`config.mk`:
```
export PLATFORM = ihp-sg13g2
export DESIGN_NAME = l1d_mshr_file
export DESIGN_NICKNAME = d
export VERILOG_FILES = /design/src/rtl/l1d_mshr_pkg.sv /design/src/rtl/l1d_mshr_file_target_fifo.sv /design/src/rtl/l1d_mshr_file.sv
export SDC_FILE = /design/constraint.sdc
export NUM_CORES = 2
export LEC_CHECK = 0
export ABC_AREA = 1
export BUFFER_PORTS_ARGS = -buffer_cell sg13g2_buf_1
export CAP_MARGIN = 40
export CORE_MARGIN = 25
export CORE_UTILIZATION = 46
export DETAILED_ROUTE_END_ITERATION = 10
export PLACE_DENSITY = 0.64
export SYNTH_ARGS = -nofsm -noshare
export SYNTH_HDL_FRONTEND = slang
export SYNTH_SLANG_ARGS = --single-unit
```
`constraint.sdc`:
```
create_clock -name clk_in -period 2.3 [get_ports clk_in]
set_input_delay 0.345 -clock clk_in [delete_from_list [all_inputs] [get_ports clk_in]]
set_output_delay 0.345 -clock clk_in [all_outputs]
set_load 0.01 [all_outputs]
```
`src/rtl/l1d_mshr_pkg.sv`:
```
// Shared types and helpers for the L1D miss-status holding register file.
// Optional counters in the top are enabled by defining MSHR_PERF_CNT_EN.
package l1d_mshr_pkg;

  localparam int MSHR_PADDR_W = 22;
  localparam int MSHR_TAG_W = 10;

  typedef enum logic [1:0] {
    FREE      = 2'd0,
    PEND_REQ  = 2'd1,
    WAIT_FILL = 2'd2,
    DRAIN     = 2'd3
  } mshr_state_e;

  typedef struct packed {
    logic [MSHR_PADDR_W-1:0] paddr;
    logic                    we;
    logic [63:0]             data;
    logic [MSHR_TAG_W-1:0]   tag;
  } mshr_target_t;

  function automatic logic [31:0] block_addr(
    input logic [31:0] paddr,
    input int unsigned off_bits
  );
    return paddr >> off_bits;
  endfunction

endpackage

```
`src/rtl/l1d_mshr_file_target_fifo.sv`:
```
// Per-entry FIFO of merged miss targets, replayed in arrival order.
// Synchronous clear empties it; asynchronous reset also empties it.
module mshr_target_fifo #(
  parameter int DEPTH = 4,
  parameter int W = 8
) (
  input  logic                       clk_in,
  input  logic                       rst_n_in,
  input  logic                       clr_in,
  input  logic                       push_in,
  input  logic [W-1:0]               din_in,
  input  logic                       pop_in,
  output logic [W-1:0]               dout_out,
  output logic [$clog2(DEPTH+1)-1:0] count_out,
  output logic                       empty_out,
  output logic                       full_out
);

  localparam int PW = (DEPTH > 1) ? $clog2(DEPTH) : 1;
  localparam int CW = $clog2(DEPTH + 1);

  logic [W-1:0]  mem_q [DEPTH];
  logic [W-1:0]  mem_d [DEPTH];
  logic [PW-1:0] wptr_q, wptr_d;
  logic [PW-1:0] rptr_q, rptr_d;
  logic [CW-1:0] cnt_q, cnt_d;
  logic          do_push, do_pop;

  function automatic logic [PW-1:0] inc(input logic [PW-1:0] p);
    return (p == PW'(DEPTH - 1)) ? '0 : PW'(p + PW'(1));
  endfunction

  assign empty_out = (cnt_q == '0);
  assign full_out  = (cnt_q == CW'(DEPTH));
  assign count_out = cnt_q;
  assign dout_out  = mem_q[rptr_q];
  assign do_push   = push_in && !full_out;
  assign do_pop    = pop_in && !empty_out;

  // Next pointers, count and storage for push/pop/clear.
  always_comb begin
    mem_d  = mem_q;
    wptr_d = wptr_q;
    rptr_d = rptr_q;
    cnt_d  = cnt_q;
    if (clr_in) begin
      wptr_d = '0;
      rptr_d = '0;
      cnt_d  = '0;
    end else begin
      if (do_push) begin
        mem_d[wptr_q] = din_in;
        wptr_d = inc(wptr_q);
      end
      if (do_pop) begin
        rptr_d = inc(rptr_q);
      end
      unique case ({do_push, do_pop})
        2'b10:   cnt_d = cnt_q + CW'(1);
        2'b01:   cnt_d = cnt_q - CW'(1);
        default: cnt_d = cnt_q;
      endcase
    end
  end

  // FIFO state registers.
  always_ff @(posedge clk_in or negedge rst_n_in) begin
    if (!rst_n_in) begin
      for (int i = 0; i < DEPTH; i++) begin
        mem_q[i] <= '0;
      end
      wptr_q <= '0;
      rptr_q <= '0;
      cnt_q  <= '0;
    end else begin
      mem_q  <= mem_d;
      wptr_q <= wptr_d;
      rptr_q <= rptr_d;
      cnt_q  <= cnt_d;
    end
  end

endmodule

```
`src/rtl/l1d_mshr_file.sv`:
```
// Miss-status holding register file: CAM by block, target merge, replay.
// Define MSHR_PERF_CNT_EN to add saturating primary/secondary/stall counters.
module l1d_mshr_file
  import l1d_mshr_pkg::*;
#(
  parameter int N_MSHR = 4,
  parameter int N_TARGETS = 4,
  parameter int B = 64,
  parameter int PADDR_BITS = 22,
  parameter int TAG_BITS = 10
) (
  input  logic                  clk_in,
  input  logic                  rst_N_in,
  input  logic                  alloc_valid_in,
  output logic                  alloc_ready_out,
  input  logic [PADDR_BITS-1:0] alloc_paddr_in,
  input  logic                  alloc_we_in,
  input  logic [63:0]           alloc_data_in,
  input  logic [TAG_BITS-1:0]   alloc_tag_in,
  output logic                  lc_req_valid_out,
  input  logic                  lc_req_ready_in,
  output logic [PADDR_BITS-1:0] lc_req_addr_out,
  input  logic                  fill_valid_in,
  output logic                  fill_ready_out,
  input  logic [PADDR_BITS-1:0] fill_addr_in,
  output logic                  resp_valid_out,
  input  logic                  resp_ready_in,
  output logic [PADDR_BITS-1:0] resp_paddr_out,
  output logic                  resp_we_out,
  output logic [63:0]           resp_data_out,
  output logic [TAG_BITS-1:0]   resp_tag_out,
  output logic                  resp_last_out,
  output logic                  full_out
`ifdef MSHR_PERF_CNT_EN
  ,
  output logic [31:0]           primary_cnt_out,
  output logic [31:0]           secondary_cnt_out,
  output logic [31:0]           stall_cnt_out
`endif
);

  localparam int OFFSET_BITS = $clog2(B);
  localparam int BW = PADDR_BITS - OFFSET_BITS;
  localparam int TW = PADDR_BITS + 1 + 64 + TAG_BITS;
  localparam int CW = $clog2(N_TARGETS + 1);
  localparam int IW = (N_MSHR > 1) ? $clog2(N_MSHR) : 1;

  mshr_state_e st_q [N_MSHR];
  mshr_state_e st_d [N_MSHR];
  logic [BW-1:0] blk_q [N_MSHR];
  logic [BW-1:0] blk_d [N_MSHR];

  logic [N_MSHR-1:0] f_push, f_pop, f_clr;
  logic [N_MSHR-1:0] f_empty, f_full;
  logic [CW-1:0]     f_cnt [N_MSHR];
  logic [TW-1:0]     f_head [N_MSHR];
  logic [TW-1:0]     tgt_in, head;

  logic [BW-1:0] a_blk, f_blk;
  logic          a_hit, free_any, fl_hit, dr_busy;
  logic [IW-1:0] a_idx, free_idx, fl_idx, dr_idx;
  logic          prim, sec, fill_fire;
  logic          rv, resp_fire, resp_last, lc_fire;
  logic          pick_ok;
  logic [IW-1:0] pick_idx;

  logic                  lc_valid_q, lc_valid_d;
  logic [IW-1:0]         lc_idx_q, lc_idx_d;
  logic [PADDR_BITS-1:0] lc_addr_q, lc_addr_d;

  assign a_blk  = BW'(block_addr(32'(alloc_paddr_in), OFFSET_BITS));
  assign f_blk  = BW'(block_addr(32'(fill_addr_in), OFFSET_BITS));
  assign tgt_in = {alloc_paddr_in, alloc_we_in, alloc_data_in, alloc_tag_in};

  // CAM lookups and lowest-index FREE / draining entry search.
  always_comb begin
    a_hit    = 1'b0;
    a_idx    = '0;
    fl_hit   = 1'b0;
    fl_idx   = '0;
    dr_busy  = 1'b0;
    dr_idx   = '0;
    free_any = 1'b0;
    free_idx = '0;
    for (int i = N_MSHR - 1; i >= 0; i--) begin
      if (st_q[i] == FREE) begin
        free_any = 1'b1;
        free_idx = IW'(i);
      end
    end
    for (int i = 0; i < N_MSHR; i++) begin
      if (st_q[i] != FREE && blk_q[i] == a_blk) begin
        a_hit = 1'b1;
        a_idx = IW'(i);
      end
      if (st_q[i] == WAIT_FILL && blk_q[i] == f_blk) begin
        fl_hit = 1'b1;
        fl_idx = IW'(i);
      end
      if (st_q[i] == DRAIN) begin
        dr_busy = 1'b1;
        dr_idx  = IW'(i);
      end
    end
  end

  assign alloc_ready_out = a_hit
    ? (st_q[a_idx] != DRAIN && !f_full[a_idx])
    : free_any;
  assign prim = alloc_valid_in && alloc_ready_out && !a_hit;
  assign sec  = alloc_valid_in && alloc_ready_out && a_hit;

  assign fill_ready_out = !(fl_hit && dr_busy);
  assign fill_fire = fill_valid_in && fill_ready_out && fl_hit;

  assign head      = f_head[dr_idx];
  assign rv        = dr_busy && !f_empty[dr_idx];
  assign resp_fire = rv && resp_ready_in;
  assign resp_last = (f_cnt[dr_idx] == CW'(1));
  assign lc_fire   = lc_valid_q && lc_req_ready_in;

  assign resp_valid_out = rv;
  assign resp_paddr_out = rv ? head[TW-1 -: PADDR_BITS] : '0;
  assign resp_we_out    = rv && head[64 + TAG_BITS];
  assign resp_data_out  = rv ? head[TAG_BITS +: 64] : '0;
  assign resp_tag_out   = rv ? head[TAG_BITS-1:0] : '0;
  assign resp_last_out  = rv && resp_last;
  assign full_out       = !free_any;

  assign lc_req_valid_out = lc_valid_q;
  assign lc_req_addr_out  = lc_addr_q;

  // Entry transitions, FIFO controls and next lower-cache request.
  always_comb begin
    st_d   = st_q;
    blk_d  = blk_q;
    f_push = '0;
    f_pop  = '0;
    f_clr  = '0;
    if (prim) begin
      st_d[free_idx]   = PEND_REQ;
      blk_d[free_idx]  = a_blk;
      f_push[free_idx] = 1'b1;
    end
    if (sec) begin
      f_push[a_idx] = 1'b1;
    end
    if (lc_fire) begin
      st_d[lc_idx_q] = WAIT_FILL;
    end
    if (fill_fire) begin
      st_d[fl_idx] = DRAIN;
    end
    if (resp_fire) begin
      f_pop[dr_idx] = 1'b1;
      if (resp_last) begin
        st_d[dr_idx]  = FREE;
        f_clr[dr_idx] = 1'b1;
      end
    end
    pick_ok  = 1'b0;
    pick_idx = '0;
    if (!lc_valid_q || lc_req_ready_in) begin
      for (int i = N_MSHR - 1; i >= 0; i--) begin
        if ((st_q[i] == PEND_REQ &&
             !(lc_valid_q && lc_idx_q == IW'(i))) ||
            (prim && free_idx == IW'(i))) begin
          pick_ok  = 1'b1;
          pick_idx = IW'(i);
        end
      end
    end
    lc_valid_d = pick_ok || (lc_valid_q && !lc_req_ready_in);
    lc_idx_d   = pick_ok ? pick_idx : lc_idx_q;
    lc_addr_d  = pick_ok
      ? {blk_d[pick_idx], {OFFSET_BITS{1'b0}}}
      : lc_addr_q;
  end

  // Entry state, block tags and request register.
  always_ff @(posedge clk_in or negedge rst_N_in) begin
    if (!rst_N_in) begin
      for (int i = 0; i < N_MSHR; i++) begin
        st_q[i]  <= FREE;
        blk_q[i] <= '0;
      end
      lc_valid_q <= 1'b0;
      lc_idx_q   <= '0;
      lc_addr_q  <= '0;
    end else begin
      st_q       <= st_d;
      blk_q      <= blk_d;
      lc_valid_q <= lc_valid_d;
      lc_idx_q   <= lc_idx_d;
      lc_addr_q  <= lc_addr_d;
    end
  end

  for (genvar g = 0; g < N_MSHR; g++) begin : g_ent
    mshr_target_fifo #(
      .DEPTH(N_TARGETS),
      .W    (TW)
    ) u_fifo (
      .clk_in   (clk_in),
      .rst_n_in (rst_N_in),
      .clr_in   (f_clr[g]),
      .push_in  (f_push[g]),
      .din_in   (tgt_in),
      .pop_in   (f_pop[g]),
      .dout_out (f_head[g]),
      .count_out(f_cnt[g]),
      .empty_out(f_empty[g]),
      .full_out (f_full[g])
    );
  end

`ifdef MSHR_PERF_CNT_EN
  logic [31:0] prim_cnt_q, prim_cnt_d;
  logic [31:0] sec_cnt_q, sec_cnt_d;
  logic [31:0] stall_cnt_q, stall_cnt_d;
  logic        stall;

  assign stall = alloc_valid_in && !alloc_ready_out;

  // Saturating event counters.
  always_comb begin
    prim_cnt_d  = prim_cnt_q;
    sec_cnt_d   = sec_cnt_q;
    stall_cnt_d = stall_cnt_q;
    if (prim && prim_cnt_q != '1) prim_cnt_d = prim_cnt_q + 32'd1;
    if (sec && sec_cnt_q != '1) sec_cnt_d = sec_cnt_q + 32'd1;
    if (stall && stall_cnt_q != '1) stall_cnt_d = stall_cnt_q + 32'd1;
  end

  // Counter registers.
  always_ff @(posedge clk_in or negedge rst_N_in) begin
    if (!rst_N_in) begin
      prim_cnt_q  <= '0;
      sec_cnt_q   <= '0;
      stall_cnt_q <= '0;
    end else begin
      prim_cnt_q  <= prim_cnt_d;
      sec_cnt_q   <= sec_cnt_d;
      stall_cnt_q <= stall_cnt_d;
    end
  end

  assign primary_cnt_out   = prim_cnt_q;
  assign secondary_cnt_out = sec_cnt_q;
  assign stall_cnt_out     = stall_cnt_q;
`endif

endmodule

```
# Word-level counts from Yosys, hierarchy flattened

Index checks and enable logic that the tools add are counted.

Input port bits: 125
Memories kept: 0
Bits in latches: 0
ROM bits: 0
Register bits: 1671
Output and inout port bits: 125
Bits in writable memories: 0
Logic and storage cells: 409

Eq/ne operators: 48
Reductions and logical operators: 107
Bitwise logic cells: 28
Multiply operators: 0
Shifts and indexed selects: 0
Divide/modulo/power cells: 0
$add $sub $neg: 16
Multiplexer cells: 143
Order comparisons: 28

Operators by type and width:

| kind                 | count |
|---|---|
| $bwmux W388          | 4 |
| $mux W97             | 14 |
| $bmux W97 S2         | 5 |
| $demux W97 S2        | 4 |
| $eq A16 B16 Y1       | 8 |
| $mux W64             | 2 |
| $mux W2              | 45 |
| $bwmux W64           | 1 |
| $logic_and A1 B1 Y1  | 52 |
| $eq A2 B2 Y1 const B | 24 |
| $mux W16             | 3 |
| $ge A3 B3 Y1 const B | 14 |
| $not A2 Y3           | 14 |
| $mux W8              | 5 |
| $bmux W16 S2         | 1 |
| $demux W16 S2        | 1 |
| $mux W1              | 30 |
| $lt A3 B1 Y1 const B | 8 |
| $pmux W3 S2          | 4 |
| $reduce_bool A2 Y1   | 12 |
| $mux W22             | 1 |
| $eq A2 B1 Y1 const B | 10 |
| $mux W4              | 5 |
| $logic_not A1 Y1     | 19 |
| 27 further kinds     | 84 |

# Depth between registers and ports, before layout

Depth in word-level cells: 25
Mapped depth: 26

# By module

A second synthesis with hierarchy kept.

Cells, all modules: 9613
Area total of the unflattened synthesis: 156162.7 sq um

Modules (own cells, without submodules):

| module                                 | instances | area an instance (sq um) | cells each | sequential area each (sq um) |
|---|---|---|---|---|
| mshr_target_fifo (g_ent[0].u_fifo ...) | 3         | 34214.1                  | 1955       | 19350.6 |
| mshr_target_fifo (g_ent[3].u_fifo)     | 1         | 33339.6                  | 1955       | 19350.6 |
| l1d_mshr_file                          | 1         | 20180.8                  | 1793       | 4458.0 |

# Worst setup path before layout

Ideal clock, no wire load.

Path kind: input to register
Start: input port alloc_paddr_in[16]
End: register g_ent[2].u_fifo.mem_q[357] (netlist name)
Data arrival time: 1.995 ns
Required time: 2.182 ns
Path buffers: 8
Setup time: 0.118 ns
Stages on the path: 23
Path slack: 0.187 ns
Cells stage by stage: buf_16 -> inv_8 -> buf_16 -> nand2_1 -> nand2_1 -> nor3_2 -> nand3_1 -> buf_8 -> nand2_2 -> buf_4 -> a21oi_1 -> o21ai_1 -> inv_2 -> nor2_2 -> nand4_1 -> nand2_2 -> buf_16 -> nand3_1 -> buf_8 -> buf_16 -> buf_16 -> nand2_2 -> nand2_2

Longest elaborated chain between the ends: 19
Elaborated cells between the ends (all ways): 39
Those cells by class: order compare: 2; eq/ne: 5; mux: 17; bitwise: 2; reduce/logical: 13

RTL lines:

| what                                       | line                                       | text |
|---|---|---|
| from (decl)                                | l1d_mshr_file.sv:16                        | `input logic [PADDR_BITS-1:0] alloc_paddr_in,` |
| $eq A16 B16 Y1                             | l1d_mshr_file.sv:92                        | `if (st_q[i] != FREE && blk_q[i] == a_blk) begin` |
| $logic_and A1 B1 Y1                        | l1d_mshr_file.sv:92                        |  |
| $mux W1                                    | l1d_mshr_file.sv:92                        |  |
| $mux W2 (2 in a row)                       | l1d_mshr_file.sv:92                        |  |
| $not A2 Y3 (not written as such)           | l1d_mshr_file.sv:108                       | `? (st_q[a_idx] != DRAIN && !f_full[a_idx])` |
| $bmux W2 S2                                | l1d_mshr_file.sv:108                       |  |
| $mux W2 (not written as such) (2 in a row) | l1d_mshr_file.sv:108                       |  |
| $ne A2 B2 Y1                               | l1d_mshr_file.sv:108                       |  |
| $logic_and A1 B1 Y1                        | l1d_mshr_file.sv:108                       |  |
| $mux W1                                    | l1d_mshr_file.sv:108                       |  |
| $logic_and A1 B1 Y1                        | l1d_mshr_file.sv:110, l1d_mshr_file.sv:111 |  |
| $logic_and A1 B1 Y1                        | l1d_mshr_file.sv:110                       | `assign prim = alloc_valid_in && alloc_ready_out && !a_hit;` |
| $mux W4                                    | l1d_mshr_file.sv:140                       | `if (prim) begin` |
| $or A4 B4 Y4 (no source line)              | --                                         |  |
| $mux W4 (*)                                | l1d_mshr_file.sv:145                       | `if (sec) begin` |
| $logic_and A1 B1 Y1 (*)                    | l1d_mshr_file_target_fifo.sv:37            | `assign do_push = push_in && !full_out;` |
| $reduce_and A2 Y1 (no source line) (*)     | --                                         |  |
| to (signal assigned)                       | l1d_mshr_file_target_fifo.sv:76            | `mem_q <= mem_d;` |
| to (decl)                                  | l1d_mshr_file_target_fifo.sv:22            | `logic [W-1:0] mem_q [DEPTH];` |

Every way passes the cells marked *; elsewhere a longest branch is shown, timed or not. The select of a mux whose other input is x is not followed.
A chain may end at the register's enable or synchronous reset.

# Worst setup path in the final report

Start: register g_ent[1].u_fifo.rptr_q[0]
End: output port resp_data_out[24]

Longest elaborated chain between the ends: 8

RTL lines:

| what                                        | line                            | text |
|---|---|---|
| from (decl)                                 | l1d_mshr_file_target_fifo.sv:25 | `logic [PW-1:0] rptr_q, rptr_d;` |
| from (signal assigned)                      | l1d_mshr_file_target_fifo.sv:78 | `rptr_q <= rptr_d;` |
| $not A2 Y3 (not written as such)            | l1d_mshr_file_target_fifo.sv:36 | `assign dout_out = mem_q[rptr_q];` |
| $bmux W97 S2                                | l1d_mshr_file_target_fifo.sv:36 |  |
| $mux W97 (not written as such) (2 in a row) | l1d_mshr_file_target_fifo.sv:36 |  |
| $bmux W97 S2                                | l1d_mshr_file.sv:116            | `assign head = f_head[dr_idx];` |
| $mux W97 (not written as such) (2 in a row) | l1d_mshr_file.sv:116            |  |
| $mux W64                                    | l1d_mshr_file.sv:125            | `assign resp_data_out = rv ? head[TAG_BITS +: 64] : '0;` |
| to (decl)                                   | l1d_mshr_file.sv:30             | `output logic [63:0] resp_data_out,` |

No other way between the ends. The select of a mux whose other input is x is not followed.

==> results.cfg <==
[worst_setup_path]
path_max_fanout = 8
path_buf_inv = 5
cp-end-kind = primary output
cp_slowest_cell = a221oi_1
arrival_ps = 2100
required_ps = 1960
crit_family = buffers and inverters
cp_cell_sequence = buf_8 > buf_16 > buf_1 > buf_2 > a21oi_1 > o21ai_1 > nand3_1 > nand3_1 > nand2_2 > a221oi_1 > buf_2
startpoint_type = register
cpPeakStageDelay_ps = 280
worstSetupPathType = reg -> out

[placement]
routabilityCongestion = 0.536
hpwlAfterDp_um = 343000
port_buffers = 237

[clock_network]
cts.clk_slew.worst_paths_ps = 20
cts_root_buffer = buf_16
cts_tree = built
cts_buffers = 258
clock_latency_ps = 470
cts_max_level = 5
cts_sinks = 1671
cts_buffer_depth = 4

[floorplan]
dieArea_um2 = 437000
fp.dieH_um = 661
ioPinCount = 250
die_x_um = 661
initial_core_util_pct = 46.2
coreArea_um2 = 372000
tapCellCount = 0
rows = 161

[synthesis]
ys_seq_elements = 1671
synthTopCellsByCount = nand2_1 (2574), dfrbpq_1 (1671), o21ai_1 (1324)
synth_cell_types = 38
ys_seq_area_share_pct = 47.7
synthCells = 10743
synth_area_leaders = dfrbpq_1 (48%), nand2_1 (11%), o21ai_1 (7.0%), buf_16 (5.9%), nand4_1 (5.1%)
synth.most_common_cell = nand2_1
netlist.area_leader.share_pct = 47.7
synth_top_area_cell = dfrbpq_1
ys.flop_type = dfrbpq_1
ys_warn_count = 1
netlist_area_um2 = 172000
syn_area_per_cell_um2 = 16.0

[layout]
register_area_um2 = 81900
drive_above_1_share_pct = 18.7
fillCellCount = 20213
nNetsFinal = 12682
multiInputGateArea_um2 = 66200
utilization_pct = 53.9
area_growth_pct = 16.6

[detailed_routing]
drt-initial-drc-count = 5981
num_vias = 84338
drc = 0
detail_route.wl_per_cell_um = 35.1
ant_nets = 0
routed_wl_um = 441000
first_pass_iters = 5
avgViaCountPerCell = 6.71

[flow_run]
max_cap_violations = 0

[global_route]
grt_max_degree = 17
grtUsageTotal_pct = 12.5
grt_use_metal2_pct = 29.3
grt_pass1_wl_um = 641000
overflow = 0
metal3_usage_pct = 20.8
top_usage_layer = Metal2
antenna_found_initial = 3
grt_pass1_vias = 82600
grtUsagemetal4_pct = 0.694

[sta]
tightest_slew_ps = 443
setup_slack_ps = -143
maxSlewViolCount = 0
drv_fanout = 1
clock_skew_ps = 15.0
timing.hold.ws_ps = 146
period_needed_ps = 2440
max_freq_mhz = 409
fin_crit_sh_pct = 106
finalHoldViolCount = 0
finalSetupViolCount = 40
rsz0062_at_grt = yes
slew_headroom_pct = 82.3

[power_and_ir_drop]
power.density_nw_per_um2 = 593
ir_drop_mv = 57.7
p_leak_nw = 12300
total_power_mw = 119

[status]
violations = max-fanout violations, negative setup slack
run_status = finished, violations left

[hold_path]
hold_path.class = in -> reg
## final timing paths
| check | startpoint | endpoint | slack, ps | cells past startpoint |
|---|---|---|---|---|
| worst min register to register | g_ent[2].u_fifo.mem_q[147]$_DFFE_PN0P_ | g_ent[2].u_fifo.mem_q[147]$_DFFE_PN0P_ | 280 | 2 |
| worst max-delay path | g_ent[1].u_fifo.rptr_q[0]$_DFFE_PN0P_ | resp_data_out[24] | -140 | 11 |
| max in group asynchronous | rst_N_in | g_ent[2].u_fifo.mem_q[382]$_DFFE_PN0P_ | 760 | 6 |
| worst max register to register | blk_q[24]$_DFF_PN0_ | g_ent[1].u_fifo.mem_q[110]$_DFFE_PN0P_ | -30 | 23 |
| worst min-delay path | alloc_we_in | g_ent[3].u_fifo.mem_q[74]$_DFFE_PN0P_ | 150 | 3 |
| min in group asynchronous | rst_N_in | g_ent[3].u_fifo.mem_q[191]$_DFFE_PN0P_ | 560 | 2 |
## per-layer routing
metal	share of wire [%]	wire length, µm
Metal3	45	200000
Metal4	6.1	26900
Metal5	0.095	420
Metal2	48	214000
## what timing repair did
action	in CTS	in global routing
hold buffers	60	1
endpoints found under the setup margin	658	1636
gates resized for setup	527	462
pin swaps	169	170
hold endpoints to repair	104	1
setup buffers	73	81
## layout by cell type, fill, tap and decap left out, types with 61 or more instances in the layout
cell type      count
buf_4            250
inv_1            541
o21ai_1         1324
buf_2            463
dfrbpq_1        1646
a21o_1            77
nand2_2          669
a21oi_1          287
nand2_1         2449
a22oi_1          185
mux2_1            77
nand4_1          804
buf_8            354
dlygate4sd3_1     61
nand2b_1         497
buf_1           1427
nor2_1           166
nand3_1          491
buf_16           463
## worst register-to-register path, delay by kind of cell (launching register included)
kind | cells | stage delay, ps
simple gates | 13 | 990
buf+inv | 9 | 860
flops | 1 | 190
compound gates | 1 | 150
## metrics by stage
stage,worst slack (ps),std cells,TNS (ps),area [µm²]
after floorplan,187,10748,0,172000
after global placement,-345,12094,-339310,179000
after detailed placement,-531,12101,-352410,179000
after CTS,-282,12499,-17780,196000
after global routing,-380,12572,-185230,200000
final,-143,12572,-991,200000
## final cells by class
| type | count | share of cell area [%] |
|---|---|---|
| timing repair buffer | 2745 | 18.0 |
| clock buffer | 273 | 6.18 |
| inverter | 592 | 1.79 |
| sequential | 1671 | 40.9 |
| multi-input combinational | 7283 | 33.1 |
| antenna | 1 | 0.00272 |
| clock inverter | 1 | 0.00272 |
| tie | 6 | 0.0217 |
## report_power, final
part	internal [mW]	switching, mW	total (mW)
sequential	51.2	3.06	54.2
combinational	16.7	21.4	38.1
clock	17.3	9.19	26.5
## cell families (layout without fill, tap and decap cells)
| family | after synthesis | after routing | synth area share (%) |
|---|---|---|---|
| other | 1 | 7 | 0.00423 |
| AO/OA/AOI/OAI | 1941 | 1941 | 10.8 |
| XOR/XNOR | 60 | 60 | 0.507 |
| AND/OR/NAND/NOR | 5205 | 5205 | 26.1 |
| flip-flops | 1671 | 1671 | 47.7 |
| multiplexers | 77 | 77 | 0.814 |
| buffers and inverters | 1788 | 3611 | 14.1 |
## sequential cells by signal (all words and copies together) (netlist names)
name                    count
g_ent.u_fifo.mem_q       1552
blk_q                      64
lc_req_addr_out            16
g_ent.u_fifo.count_out     12
g_ent.u_fifo.rptr_q         8
g_ent.u_fifo.wptr_q         8
st_q                        8
lc_idx_q                    2
lc_req_valid_out            1
(Power assumes the default switching activity.)
